$ cat config.mk
export PLATFORM = ihp-sg13g2
export DESIGN_NAME = div32_seq
export DESIGN_NICKNAME = d
export VERILOG_FILES = /design/src/rtl/div32_seq.sv
export SDC_FILE = /design/constraint.sdc
export NUM_CORES = 1
export LEC_CHECK = 0
export BUFFER_PORTS_ARGS = -buffer_cell sg13g2_buf_1
export CORE_MARGIN = 20
export CORE_UTILIZATION = 40
export DETAILED_ROUTE_END_ITERATION = 16
export PLACE_DENSITY = 0.58
export SYNTH_ARGS = -nofsm -noshare
export SYNTH_HDL_FRONTEND = slang
export SYNTH_SLANG_ARGS = --single-unit
$ cat constraint.sdc
create_clock -name clk -period 2.6 [get_ports clk]
set_input_delay 0.26 -clock clk [delete_from_list [all_inputs] [get_ports clk]]
set_output_delay 0.26 -clock clk [all_outputs]
set_load 0.005 [all_outputs]
$ cat src/rtl/div32_seq.sv
// ---------------------------------------------------------------------------
// div32_seq -- iterative RV32M divide / remainder unit (DIV, DIVU, REM, REMU)
//
// One restoring iteration per clock around a single 33-bit subtractor.
// A request is accepted in IDLE, signs are stripped in INIT, 32 ITER cycles
// develop quotient and remainder, FIX restores the signs and DONE presents
// the selected result until the consumer takes it.
//
// Ports:
//   clk        rising-edge clock
//   rst        synchronous active-high reset
//   in_valid   request present          in_ready   unit can accept (IDLE)
//   op         00 DIV, 01 DIVU, 10 REM, 11 REMU
//   x, y       dividend, divisor
//   flush      abort any in-flight operation (ignored in IDLE)
//   out_valid  result available         out_ready  consumer takes result
//   result     quotient (op[1]=0) or remainder (op[1]=1)
//   dz         divisor was zero, valid while out_valid=1
//
// Build option: define DIV32_EARLY_OUT_EN to finish operations with
// |x| < |y| without iterating (3-cycle latency instead of 34).
// ---------------------------------------------------------------------------
module div32_seq #(
    parameter int XLEN  = 32,
    parameter int CNT_W = 6
) (
    input  logic            clk,
    input  logic            rst,
    input  logic            in_valid,
    output logic            in_ready,
    input  logic [1:0]      op,
    input  logic [XLEN-1:0] x,
    input  logic [XLEN-1:0] y,
    input  logic            flush,
    output logic            out_valid,
    input  logic            out_ready,
    output logic [XLEN-1:0] result,
    output logic            dz
);

    typedef enum logic [2:0] {
        S_IDLE = 3'd0,
        S_INIT = 3'd1,
        S_ITER = 3'd2,
        S_FIX  = 3'd3,
        S_DONE = 3'd4
    } state_t;

    localparam logic [XLEN-1:0] ZERO_C    = {XLEN{1'b0}};
    localparam logic [XLEN-1:0] ONES_C    = {XLEN{1'b1}};
    localparam logic [XLEN-1:0] MIN_NEG_C = {1'b1, {(XLEN-1){1'b0}}};
    localparam logic [CNT_W-1:0] LAST_C   = CNT_W'(XLEN - 1);

    // Two's-complement negate, modulo 2^XLEN (MIN_NEG maps to itself).
    function automatic logic [XLEN-1:0] neg_f(input logic [XLEN-1:0] v);
        neg_f = (~v) + {{(XLEN-1){1'b0}}, 1'b1};
    endfunction

    state_t           state_r;
    logic [1:0]       op_r;
    logic [XLEN-1:0]  x_r;
    logic [XLEN-1:0]  y_r;       // raw divisor until INIT, |y| afterwards
    logic [XLEN:0]    rem_r;     // partial remainder
    logic [XLEN-1:0]  q_r;       // dividend shifting out / quotient shifting in
    logic [CNT_W-1:0] cnt_r;
    logic             neg_q_r;
    logic             neg_rem_r;
    logic             dz_pend_r;
    logic             skip_r;    // early-out: pass through ITER without stepping
    logic             in_ready_r;
    logic             out_valid_r;
    logic [XLEN-1:0]  result_r;
    logic             dz_r;

    logic             is_signed_s;
    logic [XLEN-1:0]  x_mag_s;
    logic [XLEN-1:0]  y_mag_s;
    logic             carry_s;
    logic [XLEN:0]    trial_s;
    logic [XLEN-1:0]  q_fix_s;
    logic [XLEN-1:0]  rem_fix_s;
    logic             unused_rem_msb_s;

    // Operand magnitudes, shared subtract step and sign fix-up values.
    always_comb begin
        is_signed_s = ~op_r[0];
        x_mag_s     = (is_signed_s && x_r[XLEN-1]) ? neg_f(x_r) : x_r;
        y_mag_s     = (is_signed_s && y_r[XLEN-1]) ? neg_f(y_r) : y_r;
        // Subtract as add of the inverted operand plus one; carry-out of 1
        // means no borrow.
        {carry_s, trial_s} = {1'b0, rem_r[XLEN-1:0], q_r[XLEN-1]}
                           + {1'b0, ~{1'b0, y_r}}
                           + {{(XLEN+1){1'b0}}, 1'b1};
        q_fix_s     = neg_q_r   ? neg_f(q_r)              : q_r;
        rem_fix_s   = neg_rem_r ? neg_f(rem_r[XLEN-1:0])  : rem_r[XLEN-1:0];
    end

    // The remainder never exceeds |y|, so its top bit only exists for the step.
    assign unused_rem_msb_s = rem_r[XLEN];

    // Control FSM and datapath registers.
    always_ff @(posedge clk) begin
        if (rst) begin
            state_r     <= S_IDLE;
            op_r        <= 2'b00;
            x_r         <= ZERO_C;
            y_r         <= ZERO_C;
            rem_r       <= {(XLEN+1){1'b0}};
            q_r         <= ZERO_C;
            cnt_r       <= {CNT_W{1'b0}};
            neg_q_r     <= 1'b0;
            neg_rem_r   <= 1'b0;
            dz_pend_r   <= 1'b0;
            skip_r      <= 1'b0;
            in_ready_r  <= 1'b1;
            out_valid_r <= 1'b0;
            result_r    <= ZERO_C;
            dz_r        <= 1'b0;
        end else if (flush && (state_r != S_IDLE)) begin
            // Abort wins over a pending handoff; the result is dropped.
            state_r     <= S_IDLE;
            in_ready_r  <= 1'b1;
            out_valid_r <= 1'b0;
        end else begin
            case (state_r)
                S_IDLE: begin
                    if (in_valid && in_ready_r) begin
                        op_r       <= op;
                        x_r        <= x;
                        y_r        <= y;
                        in_ready_r <= 1'b0;
                        state_r    <= S_INIT;
                    end else begin
                        state_r    <= S_IDLE;
                    end
                end

                S_INIT: begin
                    skip_r <= 1'b0;
                    cnt_r  <= {CNT_W{1'b0}};
                    y_r    <= y_mag_s;
                    if (y_r == ZERO_C) begin
                        // Special results are parked in q/rem and FIX passes
                        // them through unchanged.
                        q_r       <= ONES_C;
                        rem_r     <= {1'b0, x_r};
                        neg_q_r   <= 1'b0;
                        neg_rem_r <= 1'b0;
                        dz_pend_r <= 1'b1;
                        state_r   <= S_FIX;
                    end else if (is_signed_s && (x_r == MIN_NEG_C) && (y_r == ONES_C)) begin
                        q_r       <= MIN_NEG_C;
                        rem_r     <= {(XLEN+1){1'b0}};
                        neg_q_r   <= 1'b0;
                        neg_rem_r <= 1'b0;
                        dz_pend_r <= 1'b0;
                        state_r   <= S_FIX;
`ifdef DIV32_EARLY_OUT_EN
                    end else if (x_mag_s < y_mag_s) begin
                        // Quotient is zero and the dividend is the remainder;
                        // one idle ITER pass keeps the latency at 3.
                        q_r       <= ZERO_C;
                        rem_r     <= {1'b0, x_mag_s};
                        neg_q_r   <= is_signed_s & (x_r[XLEN-1] ^ y_r[XLEN-1]);
                        neg_rem_r <= is_signed_s & x_r[XLEN-1];
                        dz_pend_r <= 1'b0;
                        skip_r    <= 1'b1;
                        state_r   <= S_ITER;
`endif
                    end else begin
                        q_r       <= x_mag_s;
                        rem_r     <= {(XLEN+1){1'b0}};
                        neg_q_r   <= is_signed_s & (x_r[XLEN-1] ^ y_r[XLEN-1]);
                        neg_rem_r <= is_signed_s & x_r[XLEN-1];
                        dz_pend_r <= 1'b0;
                        state_r   <= S_ITER;
                    end
                end

                S_ITER: begin
                    if (skip_r) begin
                        state_r <= S_FIX;
                    end else begin
                        if (carry_s) begin
                            rem_r <= trial_s;
                            q_r   <= {q_r[XLEN-2:0], 1'b1};
                        end else begin
                            rem_r <= {rem_r[XLEN-1:0], q_r[XLEN-1]};
                            q_r   <= {q_r[XLEN-2:0], 1'b0};
                        end
                        cnt_r <= cnt_r + {{(CNT_W-1){1'b0}}, 1'b1};
                        if (cnt_r == LAST_C) begin
                            state_r <= S_FIX;
                        end else begin
                            state_r <= S_ITER;
                        end
                    end
                end

                S_FIX: begin
                    result_r    <= op_r[1] ? rem_fix_s : q_fix_s;
                    dz_r        <= dz_pend_r;
                    out_valid_r <= 1'b1;
                    state_r     <= S_DONE;
                end

                S_DONE: begin
                    if (out_ready) begin
                        out_valid_r <= 1'b0;
                        in_ready_r  <= 1'b1;
                        state_r     <= S_IDLE;
                    end else begin
                        state_r     <= S_DONE;
                    end
                end

                default: begin
                    state_r     <= S_IDLE;
                    in_ready_r  <= 1'b1;
                    out_valid_r <= 1'b0;
                end
            endcase
        end
    end

    assign in_ready  = in_ready_r;
    assign out_valid = out_valid_r;
    assign result    = result_r;
    assign dz        = dz_r;

endmodule

==> impl_metrics.sql, run 1 <==
INSERT INTO impl_metrics (metric_group, metric, value, unit) VALUES
('outcome', 'run_status', 'finished with violations', ''),
('outcome', 'failing_checks', 'max-fanout violations', ''),
('timing', 'max_freq', '0.419', 'GHz'),
('synth', 'yosys.area_share.simple', '26.6', '%'),
('floorplan', 'floorplan.initialDensity', '40.9', '%'),
('routing', 'detailroute.via_count', '12900', ''),
('floorplan', 'top_level_ports', '106', ''),
('synth', 'postSynthRegisterBits', '177', ''),
('floorplan', 'die_area', '82300', 'µm²'),
('routing', 'route.final.wire_length', '60500', 'µm'),
('timing', 'timing_worst_slew_pin_value', '0.469', 'ns'),
('synth', 'post_synth_main_area_contributors', 'dfrbpq_1 36%, a21oi_1 8.4%, nand2_1 6.6%', ''),
('clock_tree', 'numCtsBuffers', '49', ''),
('synth', 'post_synth_xor_area_fraction', '8.69', '%'),
('cells_and_area', 'insertedDiodeCount', '0', ''),
('worst_setup_path', 'worst_ep_arrival_time', '2.65', 'ns'),
('floorplan', 'tap_cells', '0', ''),
('clock_tree', 'clockRootBuffer', 'buf_8', ''),
('worst_setup_path', 'crit_required', '2.87', 'ns'),
('synth', 'syn_area', '24400', 'µm²'),
('worst_setup_path', 'regToRegSetupSlack', '0.21', 'ns'),
('power_and_ir_drop', 'total_power', '9.40', 'mW'),
('synth', 'synth-main-ff-cell', 'dfrbpq_1', ''),
('floorplan', 'die_width', '287', 'µm'),
('power_and_ir_drop', 'power.static_leakage', '2100', 'nW'),
('synth', 'yosys_warnings', '1', ''),
('floorplan', 'fp.dieH', '287', 'µm'),
('worst_setup_path', 'start_kind', 'register', ''),
('synth', 'unique_masters_post_synth', '36', ''),
('grt', 'grt_pass1_wl', '91700', 'µm'),
('synth', 'yosysTopAreaCell', 'dfrbpq_1', ''),
('cells_and_area', 'layout-drive-gt1-share', '3.68', '%'),
('synth', 'synth_area_per_cell', '13.1', 'µm²'),
('synth', 'muxShareOfSynthArea', '0.298', '%'),
('timing', 'rsz_0062_raised_after_global_routing', 'false', ''),
('timing', 'min_period_over_period', '91.8', '%'),
('worst_hold_path', 'worstHoldPathType', 'input pin to register', ''),
('clock_tree', 'cts.sinks', '177', ''),
('floorplan', 'core_region_area', '59700', 'µm²'),
('clock_tree', 'cts_tree', 'built', ''),
('worst_setup_path', 'endpoint_kind', 'register', ''),
('timing', 'final.min_clock_period', '2.39', 'ns'),
('synth', 'post-synth-top-count-cell', 'a21oi_1', ''),
('clock_tree', 'source_to_sink_clock_delay_at_the_later_pin_of_the_worst_skew_pair', '0.39', 'ns'),
('synth', 'synth_comb_area_leader', 'simple AND/OR/NAND/NOR gates', ''),
('timing', 'normalized_max_slew_margin', '81.3', '%'),
('cells_and_area', 'finalInstanceArea', '27400', 'µm²'),
('grt', 'globalRouteTotalUtil', '9.66', '%'),
('synth', 'synth_common_cells', '227 x a21oi_1, 221 x nand2_1, 191 x buf_1', ''),
('timing', 'number_of_max_fanout_violations_in_the_final_report', '1', ''),
('routing', 'via_per_inst', '6.00', ''),
('timing', 'final.setup_skew', '0.00896', 'ns'),
('cells_and_area', 'n_fill_cell', '3787', ''),
('timing', 'setup_viol', '0', ''),
('routing', 'detail_route.wl_per_cell', '28.1', 'µm'),
('cells_and_area', 'syn2layout_area_growth', '12.3', '%'),
('floorplan', 'fp-row-count', '64', ''),
('place', 'gp_congestion', '0.501', ''),
('grt', 'first_global_vias', '13100', ''),
('place', 'dp_hpwl', '49300', 'µm'),
('timing', 'final_hold_viol_count', '0', ''),
('synth', 'post_synthesis_compound_gate_area_fraction', '18.7', '%'),
('run', 'max_cap_violations', '0', ''),
('cells_and_area', 'layout.nets', '2207', ''),
('worst_setup_path', 'crit_path_max_fanout', '6', ''),
('synth', 'post-synth-top-area-fraction', '35.6', '%'),
('power_and_ir_drop', 'power_per_cell_area', '343', 'nW/µm²'),
('power_and_ir_drop', 'ir_drop', '17600', 'µV'),
('place', 'placed_area', '25800', 'µm²'),
('clock_tree', 'clockBufferDepth', '3', ''),
('routing', 'drt_iter0_drc', '794', '');
## registers in the layout, summed over array words and instances, names as in the netlist
name       flops
q_r           32
rem_r         32
result        32
x_r           32
y_r           32
cnt_r          6
state_r        3
op_r           2
dz             1
dz_pend_r      1
in_ready       1
neg_q_r        1
neg_rem_r      1
out_valid      1
## kinds of logic after synthesis
| group | count (synthesis) |
|---|---|
| xor gates and xnor gates | 146 |
| and+or+nand+nor | 747 |
| other | 1 |
| DFF | 177 |
| muxes | 4 |
| AOI/OAI and AO/OA | 465 |
| buffers and inverters | 315 |
## per-stage QoR
stage / worst slack [ns] / hold WS [ns] / util, % / std cells
floorplan: 0.390 / 0.273 / - / 2031
finish: 0.213 / 0.0454 / 45.9 / 2149
global placement: 0.129 / 0.281 / 43.2 / 2080
global route: 0.00310 / 0.00654 / 45.9 / 2149
detailed placement: 0.0685 / 0.288 / 43.2 / 2080
CTS: 0.0592 / 0.0112 / 45.8 / 2144
## placed cells by master, fill, tap and decap left out, types with 20 or more instances in the layout
master    instances
buf_1           306
a21oi_1         225
nand2_1         221
nor2_1          185
dfrbpq_1        177
tiehi           177
o21ai_1         142
xnor2_1         106
inv_1            72
nor3_1           62
nand3_1          48
nand2b_1         41
xor2_1           40
a221oi_1         36
a22oi_1          36
buf_8            34
nor2b_1          33
or2_1            29
a21o_1           22
and2_1           20
## where the power goes
group	total (mW)	switching [mW]	internal (mW)
Combinational	2.45	1.51	0.938
Sequential	4.14	0.197	3.94
Clock	2.82	0.969	1.85
## repair_timing
action / 4_1_cts / 5_1_grt
hold buffers: 0 / 0
resized for setup: 0 / 4
endpoints found under the setup margin: 0 / 25
setup buffers: 0 / 5
## cell type report
class                   instances  area [µm²]  share of cell area (%)
repair buffers                312        2290                    8.36
clock inverters                15        81.6                   0.298
multi-input cells            1362       13300                    48.4
clock buffers                  49        1500                    5.49
flip-flops and latches        177        8670                    31.6
inverters                      57         310                    1.13
tie cells                     177        1280                    4.69
## metal layers
metal	routed length [µm]	part of all wire, %	vias to the layer above	track usage, %
Metal2	30700	51	5919	22.8
Metal3	27900	46	248	16.2
Metal5	19	0.031	-	0
Metal4	1860	3.1	4	0.268
Metal1	-	-	6729	-
## path summary, 6_finish.rpt
kind,from,end,cells past startpoint
setup / recovery,y_r[10],rem_r[17],14
hold reg to reg,result[14],result[14],2
hold / removal,x[2],x_r[2],3
setup reg to reg,y_r[10],rem_r[17],14
## worst max-delay path, cell delays in order (launching register included)
cell and delay, ns:
dfrbpq_1 0.24, buf_1 0.16, nand2b_1 0.10, nand3_1 0.06, a21oi_1 0.06, or2_1 0.11
or4_1 0.25, buf_1 0.11, and4_1 0.10, or3_1 0.19, a221oi_1 0.24, a22oi_1 0.13
a221oi_1 0.26, and4_1 0.21, nor3_1 0.04
(Power assumes the default switching activity.)
==> run 2: changes to the inputs <==
Settings changed: CORE_MARGIN 20 to 25.
==> impl_metrics.sql, run 2 (synthesis gave the netlist of run 1 again) <==
INSERT INTO impl_metrics (metric_group, metric, value, unit) VALUES
('cells_and_area', 'syn2layout_area_growth', '12.2', '%'),
('clock_tree', 'source_to_sink_clock_delay_at_the_later_pin_of_the_worst_skew_pair', '0.38', 'ns'),
('cells_and_area', 'layout-drive-gt1-share', '3.73', '%'),
('grt', 'first_global_vias', '13300', ''),
('timing', 'min_period_over_period', '94.0', '%'),
('power_and_ir_drop', 'power_per_cell_area', '342', 'nW/µm²'),
('floorplan', 'fp.dieH', '297', 'µm'),
('grt', 'grt_most_used_layer', 'Metal2', ''),
('run', 'max_cap_violations', '0', ''),
('worst_hold_path', 'hold_path.startpoint', 'x[4]', ''),
('clock_tree', 'clock_pin_slew_on_the_worst_setup_and_hold_paths', '0.03', 'ns'),
('floorplan', 'core_region_area', '59600', 'µm²'),
('routing', 'route.antenna.remaining_nets', '0', ''),
('cells_and_area', 'layout.nets', '2202', ''),
('timing', 'final.setup_skew', '0.00685', 'ns'),
('clock_tree', 'clockBufferDepth', '3', ''),
('worst_setup_path', 'start_kind', 'register', ''),
('clock_tree', 'cts_hold_buffers', '0', ''),
('routing', 'detail_route.wl_per_cell', '29.1', 'µm'),
('grt', 'antenna_found_initial', '0', ''),
('timing', 'normalized_max_slew_margin', '81.3', '%'),
('grt', 'maximum_number_of_pins_on_one_net_before_global_route_repair', '17', ''),
('cells_and_area', 'layout.cells.most_common', 'buf_1', ''),
('outcome', 'failing_checks', 'max-fanout violations', ''),
('grt', 'gr-total-overflow', '0', ''),
('place', 'placed_area', '25700', 'µm²'),
('outcome', 'run_status', 'finished with violations', ''),
('timing', 'max_freq', '0.409', 'GHz'),
('clock_tree', 'cts_tree', 'built', ''),
('floorplan', 'die_area', '88200', 'µm²'),
('power_and_ir_drop', 'power.switching_fraction', '28.6', '%'),
('timing', 'report.final.slew_viol_count', '0', ''),
('timing', 'final_hold_viol_count', '0', ''),
('worst_hold_path', 'min_to', 'x_r[4]', ''),
('cells_and_area', 'n_fill_cell', '3791', ''),
('timing', 'final.min_clock_period', '2.44', 'ns'),
('routing', 'detailroute.via_count', '13100', ''),
('power_and_ir_drop', 'sequentialPowerShare', '44.2', '%'),
('grt', 'globalRouteTotalUtil', '9.15', '%'),
('cells_and_area', 'insertedDiodeCount', '0', ''),
('worst_setup_path', 'regToRegSetupSlack', '0.16', 'ns'),
('worst_hold_path', 'hold_depth', '3', ''),
('routing', 'firstDrtPassIters', '5', ''),
('worst_setup_path', 'worst_ep_arrival_time', '2.70', 'ns'),
('worst_setup_path', 'r2r-end', 'result[31]', ''),
('clock_tree', 'numCtsBuffers', '49', ''),
('worst_setup_path', 'timing.reg2reg.worst_path_depth', '11', ''),
('cells_and_area', 'finalInstanceArea', '27400', 'µm²'),
('grt', 'grt_use_metal3', '16.0', '%'),
('worst_setup_path', 'timing.critical_path.slowest_cell_delay', '0.32', 'ns'),
('grt', 'grt_pass1_wl', '93600', 'µm'),
('worst_setup_path', 'critPathMostFrequentCell', 'or3_1', ''),
('power_and_ir_drop', 'power_report.internal_total', '6.69', 'mW'),
('routing', 'route.final.wire_length', '62400', 'µm'),
('worst_setup_path', 'reg2reg_from', 'q_r[0]', ''),
('floorplan', 'die_width', '297', 'µm'),
('timing', 'finalWorstSetupSlack', '0.157', 'ns'),
('timing', 'timing_worst_slew_pin_value', '0.469', 'ns'),
('power_and_ir_drop', 'ir_drop', '6720', 'µV'),
('routing', 'via_per_inst', '6.12', ''),
('worst_setup_path', 'timing.critical_path.cells', 'or4_1 -> nor4_2 -> nand4_1 -> or4_1 -> or3_1 -> or3_1 -> or3_1 -> o21ai_1 -> xnor2_1 -> a221oi_1 -> nor2_2', ''),
('worst_setup_path', 'endpoint_kind', 'register', ''),
('power_and_ir_drop', 'share_comb_of_total_power', '25.7', '%'),
('clock_tree', 'clockRootBuffer', 'buf_8', ''),
('timing', 'number_of_max_fanout_violations_in_the_final_report', '1', ''),
('cells_and_area', 'leading_cell_types_in_the_layout_fill_and_taps_excluded', '298 x buf_1, 227 x a21oi_1, 221 x nand2_1', ''),
('power_and_ir_drop', 'switchingPower', '2.67', 'mW'),
('floorplan', 'tap_cells', '0', ''),
('clock_tree', 'htreeDepth', '5', ''),
('worst_setup_path', 'crit_required', '2.86', 'ns'),
('floorplan', 'top_level_ports', '106', ''),
('worst_setup_path', 'crit_path_top_delay_cell', 'or4_1', ''),
('power_and_ir_drop', 'pwr-share-clk', '30.1', '%'),
('worst_hold_path', 'worstHoldPathType', 'input pin to register', ''),
('grt', 'grt_metal4_use', '0.135', '%'),
('place', 'pre_cts_slack', '0.0963', 'ns'),
('timing', 'setup_viol', '0', ''),
('worst_setup_path', 'critical_path.startpoint', 'q_r[0]', ''),
('worst_setup_path', 'crit_path_max_fanout', '6', ''),
('floorplan', 'floorplan.initialDensity', '40.9', '%'),
('floorplan', 'fp-row-count', '64', ''),
('timing', 'totalNegativeSetupSlack', '0', 'ns'),
('timing', 'hold_ws', '0.0481', 'ns'),
('place', 'dp_hpwl', '50900', 'µm'),
('worst_setup_path', 'critical_path_class', 'register to register', ''),
('grt', 'grt.metal2_usage', '20.9', '%'),
('place', 'gp_congestion', '0.540', ''),
('routing', 'drt_iter0_drc', '881', ''),
('clock_tree', 'cts.sinks', '177', ''),
('power_and_ir_drop', 'power.static_leakage', '2090', 'nW'),
('routing', 'number_of_design_rule_violations_left_after_detail_routing', '0', ''),
('place', 'port-buffer-count', '105', '');
[run 2: changes by cell type in the layout (fill, tap and decap cells not counted)]
cell	previous run	this run
a21oi_1	225	227
a21oi_2	4	2
buf_1	306	298
buf_2	5	7
buf_4	0	1
dfrbpq_1	177	176
dfrbpq_2	0	1
nor3_1	62	63
nor3_2	2	1
[run 2: power by group through the flow]
| stage | registers (mW) | logic, mW | clock network (mW) |
|---|---|---|---|
| 2_1_floorplan | 4.00 | 2.00 | 0 |
| 3_3_place_gp | 4.17 | 2.32 | 0 |
| 3_5_place_dp | 4.18 | 2.35 | 0 |
| 4_1_cts | 4.14 | 2.36 | 2.85 |
| 5_1_grt | 4.17 | 2.67 | 2.98 |
| 6_report | 4.14 | 2.40 | 2.82 |
[run 2: how the worst max path moves through the flow]
stage | end | slack, ns | cells after the start
floorplan | result[31] | 0.39 | 17
global placement | rem_r[11] | 0.16 | 12
detailed placement | rem_r[17] | 0.1 | 13
CTS | rem_r[17] | 0.09 | 13
global route | rem_r[4] | -0.02 | 14
finish | result[31] | 0.16 | 11
[run 2: worst max-delay path, delay by kind of cell (launching register included)]
kind,cells,cell delay [ns]
AND/OR/NAND/NOR,8,1.72
AO/OA/AOI/OAI,2,0.30
flip-flops,1,0.22
XOR/XNOR,1,0.09
[run 2: timing repair]
action                                  in CTS  in global routing
gates resized for setup                      0                  1
hold endpoints to repair                     0                  0
setup buffers                                0                  6
endpoints found under the setup margin       0                 14
[run 2: area by class of cell]
cell class | instances | area, µm² | area share [%]
inverters | 57 | 310 | 1.13
multi-input cells | 1362 | 13200 | 48.4
clock buffers | 49 | 1500 | 5.50
clock inverters | 15 | 81.6 | 0.298
flip-flops and latches | 177 | 8670 | 31.7
repair buffers | 307 | 2260 | 8.28
tie cells | 177 | 1280 | 4.70
[run 2: through the flow]
stage	utilization, %	total power [mW]	instances
final	45.9	9.37	2144
after global routing	45.9	9.81	2144
after CTS	45.9	9.36	2139
after detailed placement	43.2	6.53	2075
after global placement	43.2	6.49	2075
after floorplan	-	6.00	2031
[run 2: routing by layer]
| metal | up-vias | wire length, µm |
|---|---|---|
| Metal5 | - | 125 |
| Metal4 | 10 | 2310 |
| Metal3 | 378 | 30100 |
| Metal2 | 6006 | 29800 |
| Metal1 | 6719 | - |
==> run 3: changes to the inputs <==
Settings changed: CORE_MARGIN 25 to 35.
==> impl_metrics.sql, run 3 (synthesis gave the netlist of run 1 again) <==
INSERT INTO impl_metrics (metric_group, metric, value, unit) VALUES
('outcome', 'run_status', 'finished with violations', ''),
('outcome', 'failing_checks', 'max-fanout violations', ''),
('routing', 'wl_metal3', '28600', 'µm'),
('worst_setup_path', 'worst_ep_arrival_time', '2.67', 'ns'),
('timing', 'min_period_over_period', '93.1', '%'),
('place', 'dp_hpwl', '50900', 'µm'),
('place', 'placed_area', '25800', 'µm²'),
('clock_tree', 'clockRootBuffer', 'buf_8', ''),
('worst_setup_path', 'crit_path_top_delay_cell', 'or4_1', ''),
('cells_and_area', 'layout.nets', '2214', ''),
('floorplan', 'floorplan.initialDensity', '40.9', '%'),
('cells_and_area', 'footprint_of_the_multi_input_gates', '13300', 'µm²'),
('cells_and_area', 'register_area', '8670', 'µm²'),
('floorplan', 'fp-row-count', '64', ''),
('timing', 'hold_ws', '0.0466', 'ns'),
('timing', 'number_of_max_fanout_violations_in_the_final_report', '1', ''),
('worst_hold_path', 'min_to', 'x_r[7]', ''),
('cells_and_area', 'insertedDiodeCount', '0', ''),
('timing', 'timing_worst_slew_pin_value', '0.561', 'ns'),
('timing', 'report.final.slew_viol_count', '0', ''),
('clock_tree', 'source_to_sink_clock_delay_at_the_later_pin_of_the_worst_skew_pair', '0.38', 'ns'),
('timing', 'max_freq', '0.413', 'GHz'),
('routing', 'routed_length_on_metal2', '31700', 'µm'),
('worst_setup_path', 'crit_required', '2.85', 'ns'),
('worst_hold_path', 'hold_path.startpoint', 'x[7]', ''),
('grt', 'antenna_found_initial', '0', ''),
('timing', 'normalized_max_slew_margin', '77.6', '%'),
('grt', 'globalRouteTotalUtil', '8.00', '%'),
('cells_and_area', 'layout-drive-gt1-share', '4.04', '%'),
('worst_setup_path', 'timing.critical_path.slowest_cell_delay', '0.31', 'ns'),
('run', 'max_cap_violations', '0', ''),
('clock_tree', 'clockBufferDepth', '3', ''),
('grt', 'grt_pass1_wl', '94600', 'µm'),
('floorplan', 'die_area', '100000', 'µm²'),
('power_and_ir_drop', 'power_per_cell_area', '342', 'nW/µm²'),
('floorplan', 'top_level_ports', '106', ''),
('power_and_ir_drop', 'ir_drop', '13700', 'µV'),
('timing', 'final.setup_skew', '0.00885', 'ns'),
('cells_and_area', 'n_fill_cell', '3768', ''),
('power_and_ir_drop', 'total_power', '9.42', 'mW'),
('routing', 'metal4RoutedLength', '2060', 'µm'),
('timing', 'setup_viol', '0', ''),
('routing', 'detailroute.via_count', '13200', ''),
('cells_and_area', 'leading_cell_types_in_the_layout_fill_and_taps_excluded', '298 x buf_1, 225 x a21oi_1, 221 x nand2_1', ''),
('worst_setup_path', 'crit_path_max_fanout', '6', ''),
('worst_setup_path', 'start_kind', 'register', ''),
('timing', 'final.min_clock_period', '2.42', 'ns'),
('cells_and_area', 'layout.cells.most_common', 'buf_1', ''),
('clock_tree', 'numCtsBuffers', '49', ''),
('floorplan', 'tap_cells', '0', ''),
('worst_setup_path', 'regToRegSetupSlack', '0.18', 'ns'),
('worst_hold_path', 'hold_depth', '3', ''),
('clock_tree', 'cts.sinks', '177', ''),
('power_and_ir_drop', 'power.static_leakage', '2100', 'nW'),
('worst_setup_path', 'timing.reg2reg.worst_path_depth', '12', ''),
('cells_and_area', 'final_cell_count_no_fill', '2156', ''),
('routing', 'route.final.wire_length', '62400', 'µm'),
('floorplan', 'die_width', '317', 'µm'),
('worst_setup_path', 'timing.critical_path.cells', 'or4_1 -> nor4_2 -> nand4_1 -> or4_1 -> or3_1 -> or3_1 -> o21ai_1 -> xnor2_1 -> nor2_1 -> a21oi_1 -> nand2_1 -> a21oi_1', ''),
('routing', 'route.antenna.remaining_nets', '0', ''),
('place', 'port-buffer-count', '105', ''),
('cells_and_area', 'syn2layout_area_growth', '12.9', '%'),
('routing', 'firstDrtPassIters', '4', ''),
('routing', 'number_of_design_rule_violations_left_after_detail_routing', '0', ''),
('clock_tree', 'htreeDepth', '5', ''),
('grt', 'first_global_vias', '13200', ''),
('floorplan', 'fp.dieH', '317', 'µm'),
('routing', 'via_per_inst', '6.12', ''),
('clock_tree', 'clock_pin_slew_on_the_worst_setup_and_hold_paths', '0.03', 'ns'),
('worst_setup_path', 'reg2reg_from', 'q_r[0]', ''),
('timing', 'final_hold_viol_count', '0', ''),
('grt', 'gr-total-overflow', '0', ''),
('worst_setup_path', 'r2r-end', 'result[27]', ''),
('worst_hold_path', 'worstHoldPathType', 'input pin to register', ''),
('clock_tree', 'cts_tree', 'built', ''),
('routing', 'drt_iter0_drc', '822', ''),
('worst_setup_path', 'endpoint_kind', 'register', ''),
('routing', 'detail_route.wl_per_cell', '28.9', 'µm'),
('place', 'gp_congestion', '0.501', ''),
('grt', 'maximum_number_of_pins_on_one_net_before_global_route_repair', '17', ''),
('place', 'number_of_placed_instances_taps_included', '2080', ''),
('worst_setup_path', 'critical_path_class', 'register to register', ''),
('floorplan', 'core_region_area', '59700', 'µm²'),
('cells_and_area', 'finalInstanceArea', '27500', 'µm²');
[run 3: worst max-delay path, delay by kind of cell, from the launching register on]
kind	cells	cell delay, ns
XOR/XNOR	1	0.11
AO/OA/AOI/OAI	3	0.36
AND/OR/NAND/NOR	8	1.58
flip-flops	1	0.22
[run 3: layer usage]
metal,vias up,global-route usage [%],share of wire [%]
Metal1,6743,-,-
Metal2,6125,19.3,51
Metal3,319,13.2,46
Metal4,2,0.133,3.3
Metal5,-,0,0.016
[run 3: worst max-delay path by stage]
| stage | depth (start not counted) | end | start | slack, ns |
|---|---|---|---|---|
| after floorplan | 17 | result[31] | q_r[1] | 0.39 |
| after global placement | 13 | rem_r[11] | rem_r[4] | 0.13 |
| after detailed placement | 13 | rem_r[11] | rem_r[4] | 0.11 |
| after CTS | 13 | rem_r[11] | rem_r[4] | 0.08 |
| after global routing | 12 | result[27] | q_r[0] | -0.008 |
| final | 12 | result[27] | q_r[0] | 0.18 |
[run 3: metrics by stage]
stage / TNS [ns] / utilization, % / setup WS, ns
CTS: 0 / 46.0 / 0.0828
global placement: 0 / 43.2 / 0.130
global route: -0.00810 / 46.1 / -0.00810
finish: 0 / 46.1 / 0.180
detailed placement: 0 / 43.2 / 0.107
floorplan: 0 / - / 0.390
[run 3: where the power goes]
group | internal, mW | switching, mW
combinational | 0.951 | 1.52
sequential | 3.94 | 0.187
clock | 1.85 | 0.973
[run 3: area by class of cell]
type	instances	share of cell area [%]
clock buffer	49	5.46
clock inverter	15	0.297
inverter	57	1.13
multi-input combinational	1362	48.1
sequential	177	31.5
tie	177	4.67
timing repair buffer	319	8.80
[run 3: what timing repair did]
| item | 4_1_cts | 5_1_grt |
|---|---|---|
| hold buffers | 7 | 0 |
| resized for setup | 0 | 3 |
| setup buffers | 0 | 5 |
| setup endpoints to repair | 0 | 30 |
| endpoints found under the hold margin | 7 | 0 |
